$ cat src/rtl/ppu_pkg.sv
// Shared PPU-side definitions: OAM DMA state encoding and register map constants.
package ppu_pkg;

  typedef enum logic [2:0] {
    DMA_IDLE,
    DMA_HALT,
    DMA_ALIGN,
    DMA_READ,
    DMA_WRITE
  } dma_state_t;

  localparam logic [2:0]  OAMDATA_REG  = 3'd4;
  localparam logic [15:0] OAM_DMA_ADDR = 16'h4014;
  localparam int          DMA_IDX_W    = 8;

endpackage

$ cat src/rtl/oam_dma_if.sv
// CPU bus, DMA memory read port and PPU register write port of the sprite DMA engine.
interface oam_dma_if;
  logic [15:0] cpu_addr;
  logic [7:0]  cpu_data_in;
  logic        cpu_we;
  logic        cpu_rdy;
  logic        dma_active;
  logic [15:0] mem_addr;
  logic        mem_rd;
  logic [7:0]  mem_data;
  logic        ppu_cs_n;
  logic        ppu_we;
  logic [2:0]  ppu_reg_addr;
  logic [7:0]  ppu_data;

  modport master (
    input  cpu_addr, cpu_data_in, cpu_we, mem_data,
    output cpu_rdy, dma_active, mem_addr, mem_rd,
    output ppu_cs_n, ppu_we, ppu_reg_addr, ppu_data
  );

  modport slave (
    output cpu_addr, cpu_data_in, cpu_we, mem_data,
    input  cpu_rdy, dma_active, mem_addr, mem_rd,
    input  ppu_cs_n, ppu_we, ppu_reg_addr, ppu_data
  );
endinterface

$ cat src/rtl/oam_dma.sv
// Sprite DMA: halts the CPU and copies one 256-byte page into OAM via OAMDATA writes.
module oam_dma
  import ppu_pkg::*;
#(
    parameter logic [15:0] DMA_REG_ADDR = OAM_DMA_ADDR,
    parameter int          NUM_BYTES    = 256,
    parameter bit          ALIGN_ODD    = 1'b1
) (
    input logic clk,
    input logic reset,
    oam_dma_if.master bus
);

    localparam logic [DMA_IDX_W-1:0] LAST_IDX = DMA_IDX_W'(NUM_BYTES - 1);

    dma_state_t           state;
    dma_state_t           next;
    logic [DMA_IDX_W-1:0] idx;
    logic [7:0]           page;
    logic                 cycle_odd;
    logic                 trigger;
    logic                 last;

    assign trigger = bus.cpu_we && (bus.cpu_addr == DMA_REG_ADDR);
    assign last    = (idx == LAST_IDX);

    always_ff @(posedge clk or negedge reset) begin
        if (!reset) begin
            state     <= DMA_IDLE;
            idx       <= '0;
            page      <= '0;
            cycle_odd <= 1'b0;
        end else begin
            state     <= next;
            cycle_odd <= ~cycle_odd;
            if (state == DMA_IDLE && trigger) begin
                page <= bus.cpu_data_in;
                idx  <= '0;
            end else if (state == DMA_WRITE && !last) begin
                idx <= idx + 1'b1;
            end
        end
    end

    always_comb begin
        next = state;
        unique case (state)
            DMA_IDLE:  if (trigger) next = DMA_HALT;
            DMA_HALT:  next = (ALIGN_ODD && cycle_odd) ? DMA_ALIGN : DMA_READ;
            DMA_ALIGN: next = DMA_READ;
            DMA_READ:  next = DMA_WRITE;
            DMA_WRITE: next = last ? DMA_IDLE : DMA_READ;
            default:   next = DMA_IDLE;
        endcase
    end

    // Outputs depend on registered state only; ppu_data forwards the RAM byte.
    always_comb begin
        bus.cpu_rdy      = 1'b1;
        bus.dma_active   = 1'b0;
        bus.mem_addr     = '0;
        bus.mem_rd       = 1'b0;
        bus.ppu_cs_n     = 1'b1;
        bus.ppu_we       = 1'b0;
        bus.ppu_reg_addr = OAMDATA_REG;
        bus.ppu_data     = '0;
        unique case (state)
            DMA_IDLE: begin
            end
            DMA_HALT, DMA_ALIGN: begin
                bus.cpu_rdy    = 1'b0;
                bus.dma_active = 1'b1;
            end
            DMA_READ: begin
                bus.cpu_rdy    = 1'b0;
                bus.dma_active = 1'b1;
                bus.mem_addr   = {page, idx};
                bus.mem_rd     = 1'b1;
            end
            DMA_WRITE: begin
                bus.cpu_rdy    = 1'b0;
                bus.dma_active = 1'b1;
                bus.ppu_cs_n   = 1'b0;
                bus.ppu_we     = 1'b1;
                bus.ppu_data   = bus.mem_data;
            end
            default: begin
            end
        endcase
    end

endmodule
$ cat src/flat_wrapper.sv
// flat-port wrapper written by rule: the top's interface ports become plain ports
module oam_dma_flat import ppu_pkg::*;
#(
    parameter logic [15:0] DMA_REG_ADDR = OAM_DMA_ADDR,
    parameter int          NUM_BYTES    = 256,
    parameter bit          ALIGN_ODD    = 1'b1
)
  (clk, reset, bus_cpu_addr, bus_cpu_data_in, bus_cpu_we, bus_mem_data, bus_cpu_rdy, bus_dma_active, bus_mem_addr, bus_mem_rd, bus_ppu_cs_n, bus_ppu_we, bus_ppu_reg_addr, bus_ppu_data);
  oam_dma_if bus_i ();
  input logic clk;
  input logic reset;
  input wire logic [$bits(bus_i.cpu_addr)-1:0] bus_cpu_addr;
  input wire logic [$bits(bus_i.cpu_data_in)-1:0] bus_cpu_data_in;
  input wire logic [$bits(bus_i.cpu_we)-1:0] bus_cpu_we;
  input wire logic [$bits(bus_i.mem_data)-1:0] bus_mem_data;
  output wire logic [$bits(bus_i.cpu_rdy)-1:0] bus_cpu_rdy;
  output wire logic [$bits(bus_i.dma_active)-1:0] bus_dma_active;
  output wire logic [$bits(bus_i.mem_addr)-1:0] bus_mem_addr;
  output wire logic [$bits(bus_i.mem_rd)-1:0] bus_mem_rd;
  output wire logic [$bits(bus_i.ppu_cs_n)-1:0] bus_ppu_cs_n;
  output wire logic [$bits(bus_i.ppu_we)-1:0] bus_ppu_we;
  output wire logic [$bits(bus_i.ppu_reg_addr)-1:0] bus_ppu_reg_addr;
  output wire logic [$bits(bus_i.ppu_data)-1:0] bus_ppu_data;
  assign bus_i.cpu_addr = bus_cpu_addr;
  assign bus_i.cpu_data_in = bus_cpu_data_in;
  assign bus_i.cpu_we = bus_cpu_we;
  assign bus_i.mem_data = bus_mem_data;
  assign bus_cpu_rdy = bus_i.cpu_rdy;
  assign bus_dma_active = bus_i.dma_active;
  assign bus_mem_addr = bus_i.mem_addr;
  assign bus_mem_rd = bus_i.mem_rd;
  assign bus_ppu_cs_n = bus_i.ppu_cs_n;
  assign bus_ppu_we = bus_i.ppu_we;
  assign bus_ppu_reg_addr = bus_i.ppu_reg_addr;
  assign bus_ppu_data = bus_i.ppu_data;
  oam_dma #(.DMA_REG_ADDR(DMA_REG_ADDR), .NUM_BYTES(NUM_BYTES), .ALIGN_ODD(ALIGN_ODD)) u_core (.clk(clk), .reset(reset), .bus(bus_i));
endmodule
$ cat config.mk
export PLATFORM = ihp-sg13g2
export DESIGN_NAME = oam_dma_flat
export DESIGN_NICKNAME = d
export VERILOG_FILES = /design/src/rtl/ppu_pkg.sv /design/src/rtl/oam_dma_if.sv /design/src/rtl/oam_dma.sv /design/src/flat_wrapper.sv
export SDC_FILE = /design/constraint.sdc
export NUM_CORES = 1
export LEC_CHECK = 0
export BUFFER_PORTS_ARGS = -buffer_cell sg13g2_buf_2
export CORE_MARGIN = 22
export CORE_UTILIZATION = 46
export DETAILED_ROUTE_END_ITERATION = 12
export HOLD_SLACK_MARGIN = 0.03
export PLACE_DENSITY = 0.8
export SLEW_MARGIN = 15
export SYNTH_ARGS = -nofsm -noshare
export SYNTH_HDL_FRONTEND = slang
export SYNTH_SLANG_ARGS = --single-unit
$ cat constraint.sdc
create_clock -name clk -period 1.5 [get_ports clk]
set_input_delay 0.075 -clock clk [delete_from_list [all_inputs] [get_ports clk]]
set_output_delay 0.075 -clock clk [all_outputs]
set_load 0.05 [all_outputs]
==> results.py, run 1 <==
metrics = {
    "timing": {
        "setup-tns-final_ps": 0,
        "max_freq_mhz": 760,
        "finalWorstSetupSlack_ps": 184,
        "finalHoldViolations": 0,
        "drv_fanout": 0,
        "tightestPinTransition_ps": 227,
        "fin_crit_ps": 1320,
        "drv_slew": 0,
        "period_share_pct": 87.7,
        "finalSetupViolations": 0,
        "fin_skew_ps": 6.25,
        "rsz0062_at_grt": "no",
        "max-slew-margin-rel_pct": 91.0,
    },
    "grt": {
        "grt_pass1_vias": 1111,
        "grt_max_degree": 9,
        "track_usage_pct": 6.09,
        "grt_pass1_wl_um": 7870,
        "grt.overflow.total": 0,
        "antenna_found_initial": 0,
    },
    "placement": {
        "io_buffers": 63,
        "place_congestion": 0.584,
        "dp_hpwl_um": 4400,
        "dpl_cell_area_um2": 2600,
        "place_ws_ps": 197,
    },
    "run": {
        "drv_cap": 0,
    },
    "yosys": {
        "yosysTopAreaCell": "dfrbpq_1",
        "synth_cells": 124,
        "yosys.cell_count.top_type": "and2_1",
        "synthTopCellsByCount": "and2_1, dfrbpq_1, mux2_1, buf_1, nor3_1",
        "synth_flop_cell": "dfrbpq_1",
        "ys_warn_count": 1,
        "yosysSeqAreaShare_pct": 47.9,
        "yosysTopAreaCellShare_pct": 47.9,
        "synth_cell_type_count": 26,
        "ys_ff_latch": 20,
        "avgSynthCellArea_um2": 16.5,
        "netlist_area_um2": 2050,
        "synthTopCellsByArea": "dfrbpq_1, and2_1, mux2_1, and4_1, nor3_1",
    },
    "clock_network": {
        "clock-sinks": 20,
        "cts-root-buf": "buf_2",
        "hold_buffers": 0,
        "htreeDepth": 2,
        "clkLatencyLatePin_ps": 190,
        "clkTransAtPathRegs_ps": 60,
        "cts_tree": "built",
        "clockBufferDepth": 2,
        "postCtsSetupBuffers": 0,
        "post_cts_resized": 0,
        "cts_made_buffers": 5,
    },
    "setup_path": {
        "r2r_start": "u_core.state[2]",
        "worstSetupPathType": "register to register",
        "crit_path_start": "u_core.state[2]",
        "start_kind": "register",
        "cp_max_fo": 8,
        "r2r-end": "u_core.page[2]",
        "required_ps": 1570,
        "end_kind": "register",
        "crit_path_end": "u_core.page[2]",
        "reg2reg_slack_ps": 180,
        "reg2regPathDepth": 5,
        "worstPathArrival_ps": 1390,
    },
    "floorplan": {
        "ios": 67,
        "start_util_pct": 48.1,
        "core_area_um2": 4260,
        "tapCellCount": 0,
        "die_x_um": 111,
        "die_area_um2": 12300,
        "fp.dieH_um": 111,
        "rows": 17,
    },
    "layout": {
        "area_growth_pct": 29.3,
        "stdcell_area_um2": 2650,
        "antenna_cells": 0,
        "final.fill_count": 231,
        "drive_above_1_share_pct": 36.6,
        "nets": 228,
    },
    "pwr": {
        "p_switching_mw": 0.137,
        "p_sw_share_pct": 15.0,
        "clkPwrFrac_pct": 18.9,
        "p_seq_share_pct": 74.8,
        "power_leakage_nw": 116,
        "comb_power_share_pct": 6.3,
        "pwr_density_cell_nw_per_um2": 346,
        "ir_drop_uv": 1880,
        "p_int_mw": 0.778,
    },
    "drt": {
        "drc": 0,
        "wl_metal2_um": 3030,
        "avgRoutedWirePerCell_um": 27.1,
        "dr_wl_metal4_um": 112,
        "dr_wl_metal3_um": 2030,
        "drt-total-wl_um": 5180,
        "dr_total_vias": 1043,
        "final_antenna_net_count": 0,
        "vias_per_cell": 5.46,
        "drtIter0Drc": 108,
        "drtPass1Iterations": 4,
    },
    "hold_path": {
        "min_path_type": "primary input to register",
    },
    "outcome": {
        "status": "finished, final reports clean",
    },
}
## registers in the layout (all words and copies together) (netlist names)
register	flops
u_core.idx	8
u_core.state	3
u_core.page	8
u_core.cycle_odd	1
## power by group through the flow
stage | combinational [mW] | clock (mW) | sequential [mW]
2_1_floorplan | 0.0185 | 0 | 0.696
3_3_place_gp | 0.0547 | 0 | 0.696
3_5_place_dp | 0.0569 | 0 | 0.696
4_1_cts | 0.0570 | 0.179 | 0.685
5_1_grt | 0.0614 | 0.203 | 0.683
6_report | 0.0572 | 0.173 | 0.685
## worst min path at each step
stage,slack (ps),to,start,cells past startpoint
4_1_cts,60,u_core.page[1],bus_cpu_data_in[1],2
2_1_floorplan,170,u_core.cycle_odd,reset,0
5_1_grt,40,u_core.page[1],bus_cpu_data_in[1],2
3_5_place_dp,240,u_core.cycle_odd,u_core.cycle_odd,1
6_report,70,u_core.page[1],bus_cpu_data_in[1],2
3_3_place_gp,240,u_core.cycle_odd,u_core.cycle_odd,1
## metal layers
| layer | vias to the layer above | global-route usage (%) | part of all wire [%] |
|---|---|---|---|
| Metal2 | 449 | 16.6 | 59 |
| Metal4 | 2 | 0 | 2.2 |
| Metal1 | 567 | - | - |
| Metal3 | 25 | 8.78 | 39 |
| Metal5 | - | 0 | 0.058 |
## through the flow
| stage | cells | utilization, % | hold WS, ps | total power [mW] |
|---|---|---|---|---|
| floorplan | 125 | - | 172 | 0.714 |
| global placement | 186 | 61.1 | 241 | 0.750 |
| detailed placement | 186 | 61.1 | 241 | 0.753 |
| CTS | 191 | 62.2 | 60.1 | 0.921 |
| global route | 191 | 62.2 | 41.6 | 0.947 |
| finish | 191 | 62.2 | 70.0 | 0.915 |
## cell usage in the layout (no fill, tap or decap), drive strengths merged
cell type  count
a21oi          6
a22oi          1
and2          30
and3           4
and4           5
buf           75
dfrbpq        20
inv            6
mux2           9
nand2          3
nand2b         3
nand3          5
nand4          3
nor2           2
nor2b          1
nor3           7
nor4           2
o21ai          3
or4            1
tiehi          1
tielo          2
xnor2          2
## cell families after synthesis
family          Yosys count  synth area share [%]
xor+xnor                  2                  1.42
compound gates           10                  4.52
flops                    20                  47.9
mux                       9                  7.98
other cells               2                 0.709
simple gates             66                  32.3
buf+inv                  15                  5.23
## cell type report
cell class	instances	area (um^2)	area share, %
tie	3	21.8	0.822
sequential	20	980	37.0
inverter	6	32.7	1.23
multi-input combinational	87	945	35.7
timing repair buffer	70	622	23.5
clock buffer	5	45.4	1.71
## critical path, stage by stage, from the launching register on
cell      delay, ps
dfrbpq_1        260
or4_1           240
nor4_2          160
nand4_1         150
buf_1           220
mux2_1          180
Note: power is estimated with default switching activity, not from simulation.
==> inputs of run 2 (changes only) <==
==> constraint.sdc (replaced) <==
create_clock -name clk -period 1.5 [get_ports clk]
set_input_delay 0.3 -clock clk [delete_from_list [all_inputs] [get_ports clk]]
set_output_delay 0.3 -clock clk [all_outputs]
set_load 0.05 [all_outputs]
==> results.py, run 2 (same netlist as run 1, synthesis figures left out) <==
metrics = {
    "outcome": {
        "status": "finished, final reports clean",
    },
    "setup_path": {
        "start_kind": "register",
        "end_kind": "output pin",
        "critical_path.slowest_cell": "dfrbpq_1",
        "r2r-end": "u_core.page[7]",
        "cp_max_fo": 8,
        "worstSetupPathType": "register to output pin",
        "worstPathArrival_ps": 1070,
        "r2r_start": "u_core.state[2]",
        "reg2reg_slack_ps": 190,
        "reg2regPathDepth": 5,
        "cpPeakStageDelay_ps": 250,
        "crit_chain": "inv_1 > and3_1 > buf_1 > and2_1 > buf_2",
        "required_ps": 1200,
    },
    "floorplan": {
        "core_area_um2": 4260,
        "ios": 67,
        "tapCellCount": 0,
        "die_area_um2": 12300,
        "start_util_pct": 48.1,
        "die_x_um": 111,
        "fp.dieH_um": 111,
        "rows": 17,
    },
    "grt": {
        "grt_max_degree": 9,
        "grt_pass1_vias": 1083,
        "track_usage_pct": 5.96,
        "grt_pass1_wl_um": 7670,
        "antenna_found_initial": 0,
        "grt.overflow.total": 0,
    },
    "pwr": {
        "pwr_density_cell_nw_per_um2": 345,
        "ir_drop_uv": 2540,
        "power_leakage_nw": 115,
    },
    "layout": {
        "nets": 229,
        "antenna_cells": 0,
        "final_cell_mix": "buf_2, and2_1, dfrbpq_1",
        "stdcell_area_um2": 2660,
        "layoutNonFillerInstCount": 192,
        "largestRegisters": "u_core.idx: 8 flops, u_core.page: 8 flops, u_core.state: 3 flops",
        "final_common_cell": "buf_2",
        "area_growth_pct": 29.8,
        "drive_above_1_share_pct": 37.0,
    },
    "clock_network": {
        "clkLatencyLatePin_ps": 190,
        "cts-root-buf": "buf_2",
        "cts_tree": "built",
        "clock-sinks": 20,
        "cts_made_buffers": 5,
        "clkTransAtPathRegs_ps": 60,
        "hold_buffers": 0,
        "clockBufferDepth": 2,
        "htreeDepth": 2,
    },
    "hold_path": {
        "min_path_type": "register to register",
        "hold_depth": 1,
        "min_to": "u_core.cycle_odd",
        "min_from": "u_core.cycle_odd",
    },
    "timing": {
        "max-slew-margin-rel_pct": 91.4,
        "finalSetupViolations": 0,
        "rsz0062_at_grt": "no",
        "period_share_pct": 91.6,
        "tightestPinTransition_ps": 216,
        "fin_skew_ps": 3.29,
        "finalWorstSetupSlack_ps": 126,
        "finalHoldViolations": 0,
        "fin_crit_ps": 1370,
        "drv_slew": 0,
        "setup-tns-final_ps": 0,
        "drv_fanout": 0,
        "max_freq_mhz": 728,
    },
    "placement": {
        "dpl.cell_count": 187,
        "place_ws_ps": 101,
        "dp_hpwl_um": 4350,
        "place_congestion": 0.588,
        "dpl_cell_area_um2": 2610,
        "io_buffers": 63,
    },
    "drt": {
        "drt-total-wl_um": 5110,
        "dr_wl_metal4_um": 133,
        "dr_total_vias": 1069,
        "avgRoutedWirePerCell_um": 26.6,
        "vias_per_cell": 5.57,
        "dr_wl_metal3_um": 2100,
        "drc": 0,
        "final_antenna_net_count": 0,
        "wl_metal2_um": 2880,
        "drtIter0Drc": 91,
        "drtPass1Iterations": 4,
    },
    "run": {
        "drv_cap": 0,
    },
}
-- run 2: changes by cell type in the layout (fill, tap and decap cells not counted), sizes merged --
cell and change:
buf +1
-- run 2: through the flow --
stage                     hold slack, ps  utilization [%]  total power [mW]
after floorplan                      226                -             0.714
after global placement               237             61.3             0.751
after detailed placement             245             61.3             0.753
after CTS                            261             62.4             0.922
after global routing                 273             62.4             0.947
final                                261             62.4             0.916
-- run 2: worst max-delay path by stage --
stage               startpoint               end  slack [ps]  depth (start not counted)
2_1_floorplan  u_core.state[0]   bus_ppu_data[0]          90                          5
3_3_place_gp   bus_cpu_addr[5]    u_core.page[6]         140                          6
3_5_place_dp   bus_cpu_addr[5]    u_core.page[7]         100                          6
4_1_cts        u_core.state[2]   bus_mem_addr[3]          70                          5
5_1_grt        u_core.state[1]   bus_ppu_data[4]          20                          5
6_report       u_core.state[2]  bus_mem_addr[13]         130                          5
-- run 2: repair_timing --
item,4_1_cts,5_1_grt
endpoints found under the hold margin,0,0
setup buffers,0,0
gates resized for setup,0,1
endpoints found under the setup margin,0,3
-- run 2: area by class of cell --
class	instances	area, um^2
Tie cell	3	21.8
Sequential cell	20	980
Fill cell	230	1600
Multi-Input combinational cell	87	945
Timing Repair Buffer	71	631
Clock buffer	5	45.4
Inverter	6	32.7
-- run 2: layer usage --
layer / GRT usage (%) / share of wire (%) / vias to the layer above
Metal1: - / - / 567
Metal2: 15.7 / 56 / 481
Metal3: 9.02 / 41 / 21
Metal4: 0 / 2.6 / 0
Metal5: 0 / 0 / -
-- run 2: power breakdown --
part | internal [mW] | switching [mW]
Combinational | 0.0277 | 0.0298
Clock | 0.0663 | 0.107
Sequential | 0.684 | 0.00103
Total | 0.778 | 0.138
-- run 2: worst max-delay path, delay by kind of cell (launching register included) --
kind	cells	cell delay [ps]
buf+inv	3	370
flops	1	250
simple gates	2	260
==> inputs of run 3 (changes only) <==
Settings changed: ABC_AREA set to 1, CORE_UTILIZATION 46 to 47, PLACE_DENSITY 0.8 to 0.81.
==> results.py, run 3 <==
metrics = {
    "yosys": {
        "yosysTopAreaCellShare_pct": 45.7,
        "yosys.cell_count.top_type": "nor2_1",
        "ys_ff_latch": 20,
        "yosysTopAreaCell": "dfrbpq_1",
        "synthTopCellsByArea": "dfrbpq_1, nor2b_1, nor2_1, mux2_1, nand2_1",
        "yosysSeqAreaShare_pct": 45.7,
        "synthTopCellsByCount": "nor2_1, dfrbpq_1, nor2b_1, nand2_1, inv_1",
        "avgSynthCellArea_um2": 14.2,
        "netlist_area_um2": 2140,
        "synth_cell_type_count": 22,
        "ys_warn_count": 1,
        "synth_flop_cell": "dfrbpq_1",
        "synth_cells": 151,
    },
    "timing": {
        "finalHoldViolations": 0,
        "fin_crit_ps": 1390,
        "rsz0062_at_grt": "no",
        "max_freq_mhz": 721,
        "finalSetupViolations": 0,
        "tightestPinTransition_ps": 224,
        "fin_skew_ps": 5.15,
        "finalWorstSetupSlack_ps": 113,
        "period_share_pct": 92.4,
        "drv_fanout": 0,
        "max-slew-margin-rel_pct": 91.1,
        "drv_slew": 0,
    },
    "layout": {
        "nets": 262,
        "antenna_cells": 0,
        "final_cell_mix": "buf_2, dfrbpq_1, nand2_1",
        "final_common_cell": "buf_2",
        "drive_above_1_share_pct": 39.6,
        "largestRegisters": "u_core.idx: 8 flops, u_core.page: 8 flops, u_core.state: 3 flops",
        "layoutNonFillerInstCount": 225,
        "area_growth_pct": 33.8,
    },
    "placement": {
        "place_ws_ps": 224,
        "dp_hpwl_um": 4730,
        "place_congestion": 0.587,
        "dpl.cell_count": 220,
        "io_buffers": 63,
    },
    "clock_network": {
        "cts_tree": "built",
        "clock-sinks": 20,
        "post_cts_resized": 0,
        "clkTransAtPathRegs_ps": 60,
        "cts_made_buffers": 5,
        "hold_buffers": 0,
        "htreeDepth": 2,
        "clockBufferDepth": 2,
        "clkLatencyLatePin_ps": 190,
        "postCtsSetupBuffers": 0,
        "cts-root-buf": "buf_2",
    },
    "setup_path": {
        "start_kind": "register",
        "required_ps": 1200,
        "end_kind": "output pin",
        "worstSetupPathType": "register to output pin",
        "worstPathArrival_ps": 1090,
        "cp_max_fo": 6,
    },
    "drt": {
        "dr_wl_metal3_um": 2150,
        "drc": 0,
        "drt-total-wl_um": 5460,
        "drtPass1Iterations": 4,
        "dr_wl_metal4_um": 150,
        "vias_per_cell": 5.42,
        "drtIter0Drc": 36,
        "wl_metal2_um": 3160,
        "avgRoutedWirePerCell_um": 24.3,
        "final_antenna_net_count": 0,
        "dr_total_vias": 1219,
    },
    "grt": {
        "track_usage_pct": 6.26,
        "busiest_layer": "Metal2",
        "grt_max_degree": 9,
        "metal2_usage_pct": 17.6,
        "grt_pass1_vias": 1240,
        "antenna_found_initial": 0,
        "metal3_usage_pct": 8.66,
        "grt.overflow.total": 0,
        "grt_pass1_wl_um": 8330,
        "use_metal4_pct": 0,
    },
    "pwr": {
        "ir_drop_uv": 4430,
        "pwr_density_cell_nw_per_um2": 325,
        "power_leakage_nw": 108,
    },
    "floorplan": {
        "tapCellCount": 0,
        "start_util_pct": 49.7,
        "fp.dieH_um": 112,
        "die_x_um": 112,
        "core_area_um2": 4320,
        "die_area_um2": 12400,
        "rows": 17,
        "ios": 67,
    },
    "run": {
        "drv_cap": 0,
    },
    "hold_path": {
        "min_path_type": "register to register",
    },
    "outcome": {
        "status": "finished, final reports clean",
    },
}
run 3: changes by cell type after synthesis, sizes merged, moves of 4 or more:
cell   previous run  this run
nand3             5        14
inv               6        18
nor2              2        21
a21oi             6         2
nor2b             1        20
and4              5         0
and2             30         0
nand2             3        20
and3              4         0
run 3: worst paths after layout:
kind / start / to / cells after the start / slack [ps]
setup / recovery: u_core.state[1] / bus_mem_addr[1] / 8 / 110
setup reg to reg: u_core.idx[0] / u_core.idx[5] / 7 / 290
hold / removal: u_core.cycle_odd / u_core.cycle_odd / 1 / 260
min in group asynchronous: reset / u_core.idx[4] / 1 / 320
hold reg to reg: u_core.cycle_odd / u_core.cycle_odd / 1 / 260
max in group asynchronous: reset / u_core.cycle_odd / 2 / 880
run 3: area by class of cell:
cell class / count / area (um^2)
clock buffer: 5 / 45.4
fill: 231 / 1450
inverter: 18 / 111
multi-input combinational: 105 / 1050
sequential: 20 / 980
tie: 3 / 21.8
timing repair buffer: 74 / 666
run 3: cell families (layout without fill, tap and decap cells):
logic type | Yosys count | in the layout | share of synthesized area (%)
AOI/OAI and AO/OA | 5 | 5 | 2.28
and+or+nand+nor | 88 | 88 | 35.1
DFF | 20 | 20 | 45.7
buffers and inverters | 24 | 97 | 6.77
muxes | 8 | 8 | 6.77
xor gates and xnor gates | 4 | 4 | 2.71
other | 2 | 3 | 0.677
run 3: stage by stage:
step | hold WS (ps) | utilization, % | TNS (ps) | area (um^2) | power (mW)
CTS | 257 | 66.2 | 0 | 2860 | 0.936
global route | 264 | 66.4 | 0 | 2870 | 0.958
detailed placement | 243 | 65.1 | 0 | 2810 | 0.765
global placement | 230 | 65.1 | 0 | 2810 | 0.762
floorplan | 221 | - | -744 | 2200 | 0.727
finish | 256 | 66.4 | 0 | 2870 | 0.933
run 3: critical path, stage by stage (launching register included):
cell,delay [ps]
dfrbpq_1,220
inv_1,40
nor2_1,110
inv_2,70
nor2_2,70
inv_2,70
buf_2,120
nor2b_1,70
buf_4,140
run 3: layer usage:
| metal | vias up | part of all wire [%] |
|---|---|---|
| Metal1 | 644 | - |
| Metal3 | 26 | 39 |
| Metal4 | 0 | 2.7 |
| Metal5 | - | 0 |
| Metal2 | 549 | 58 |
run 3: power by group:
| part | internal, mW | total (mW) | switching, mW |
|---|---|---|---|
| logic | 0.0307 | 0.0581 | 0.0274 |
| registers | 0.696 | 0.696 | 0 |
| clock network | 0.0665 | 0.179 | 0.112 |
| total | 0.793 | 0.933 | 0.140 |
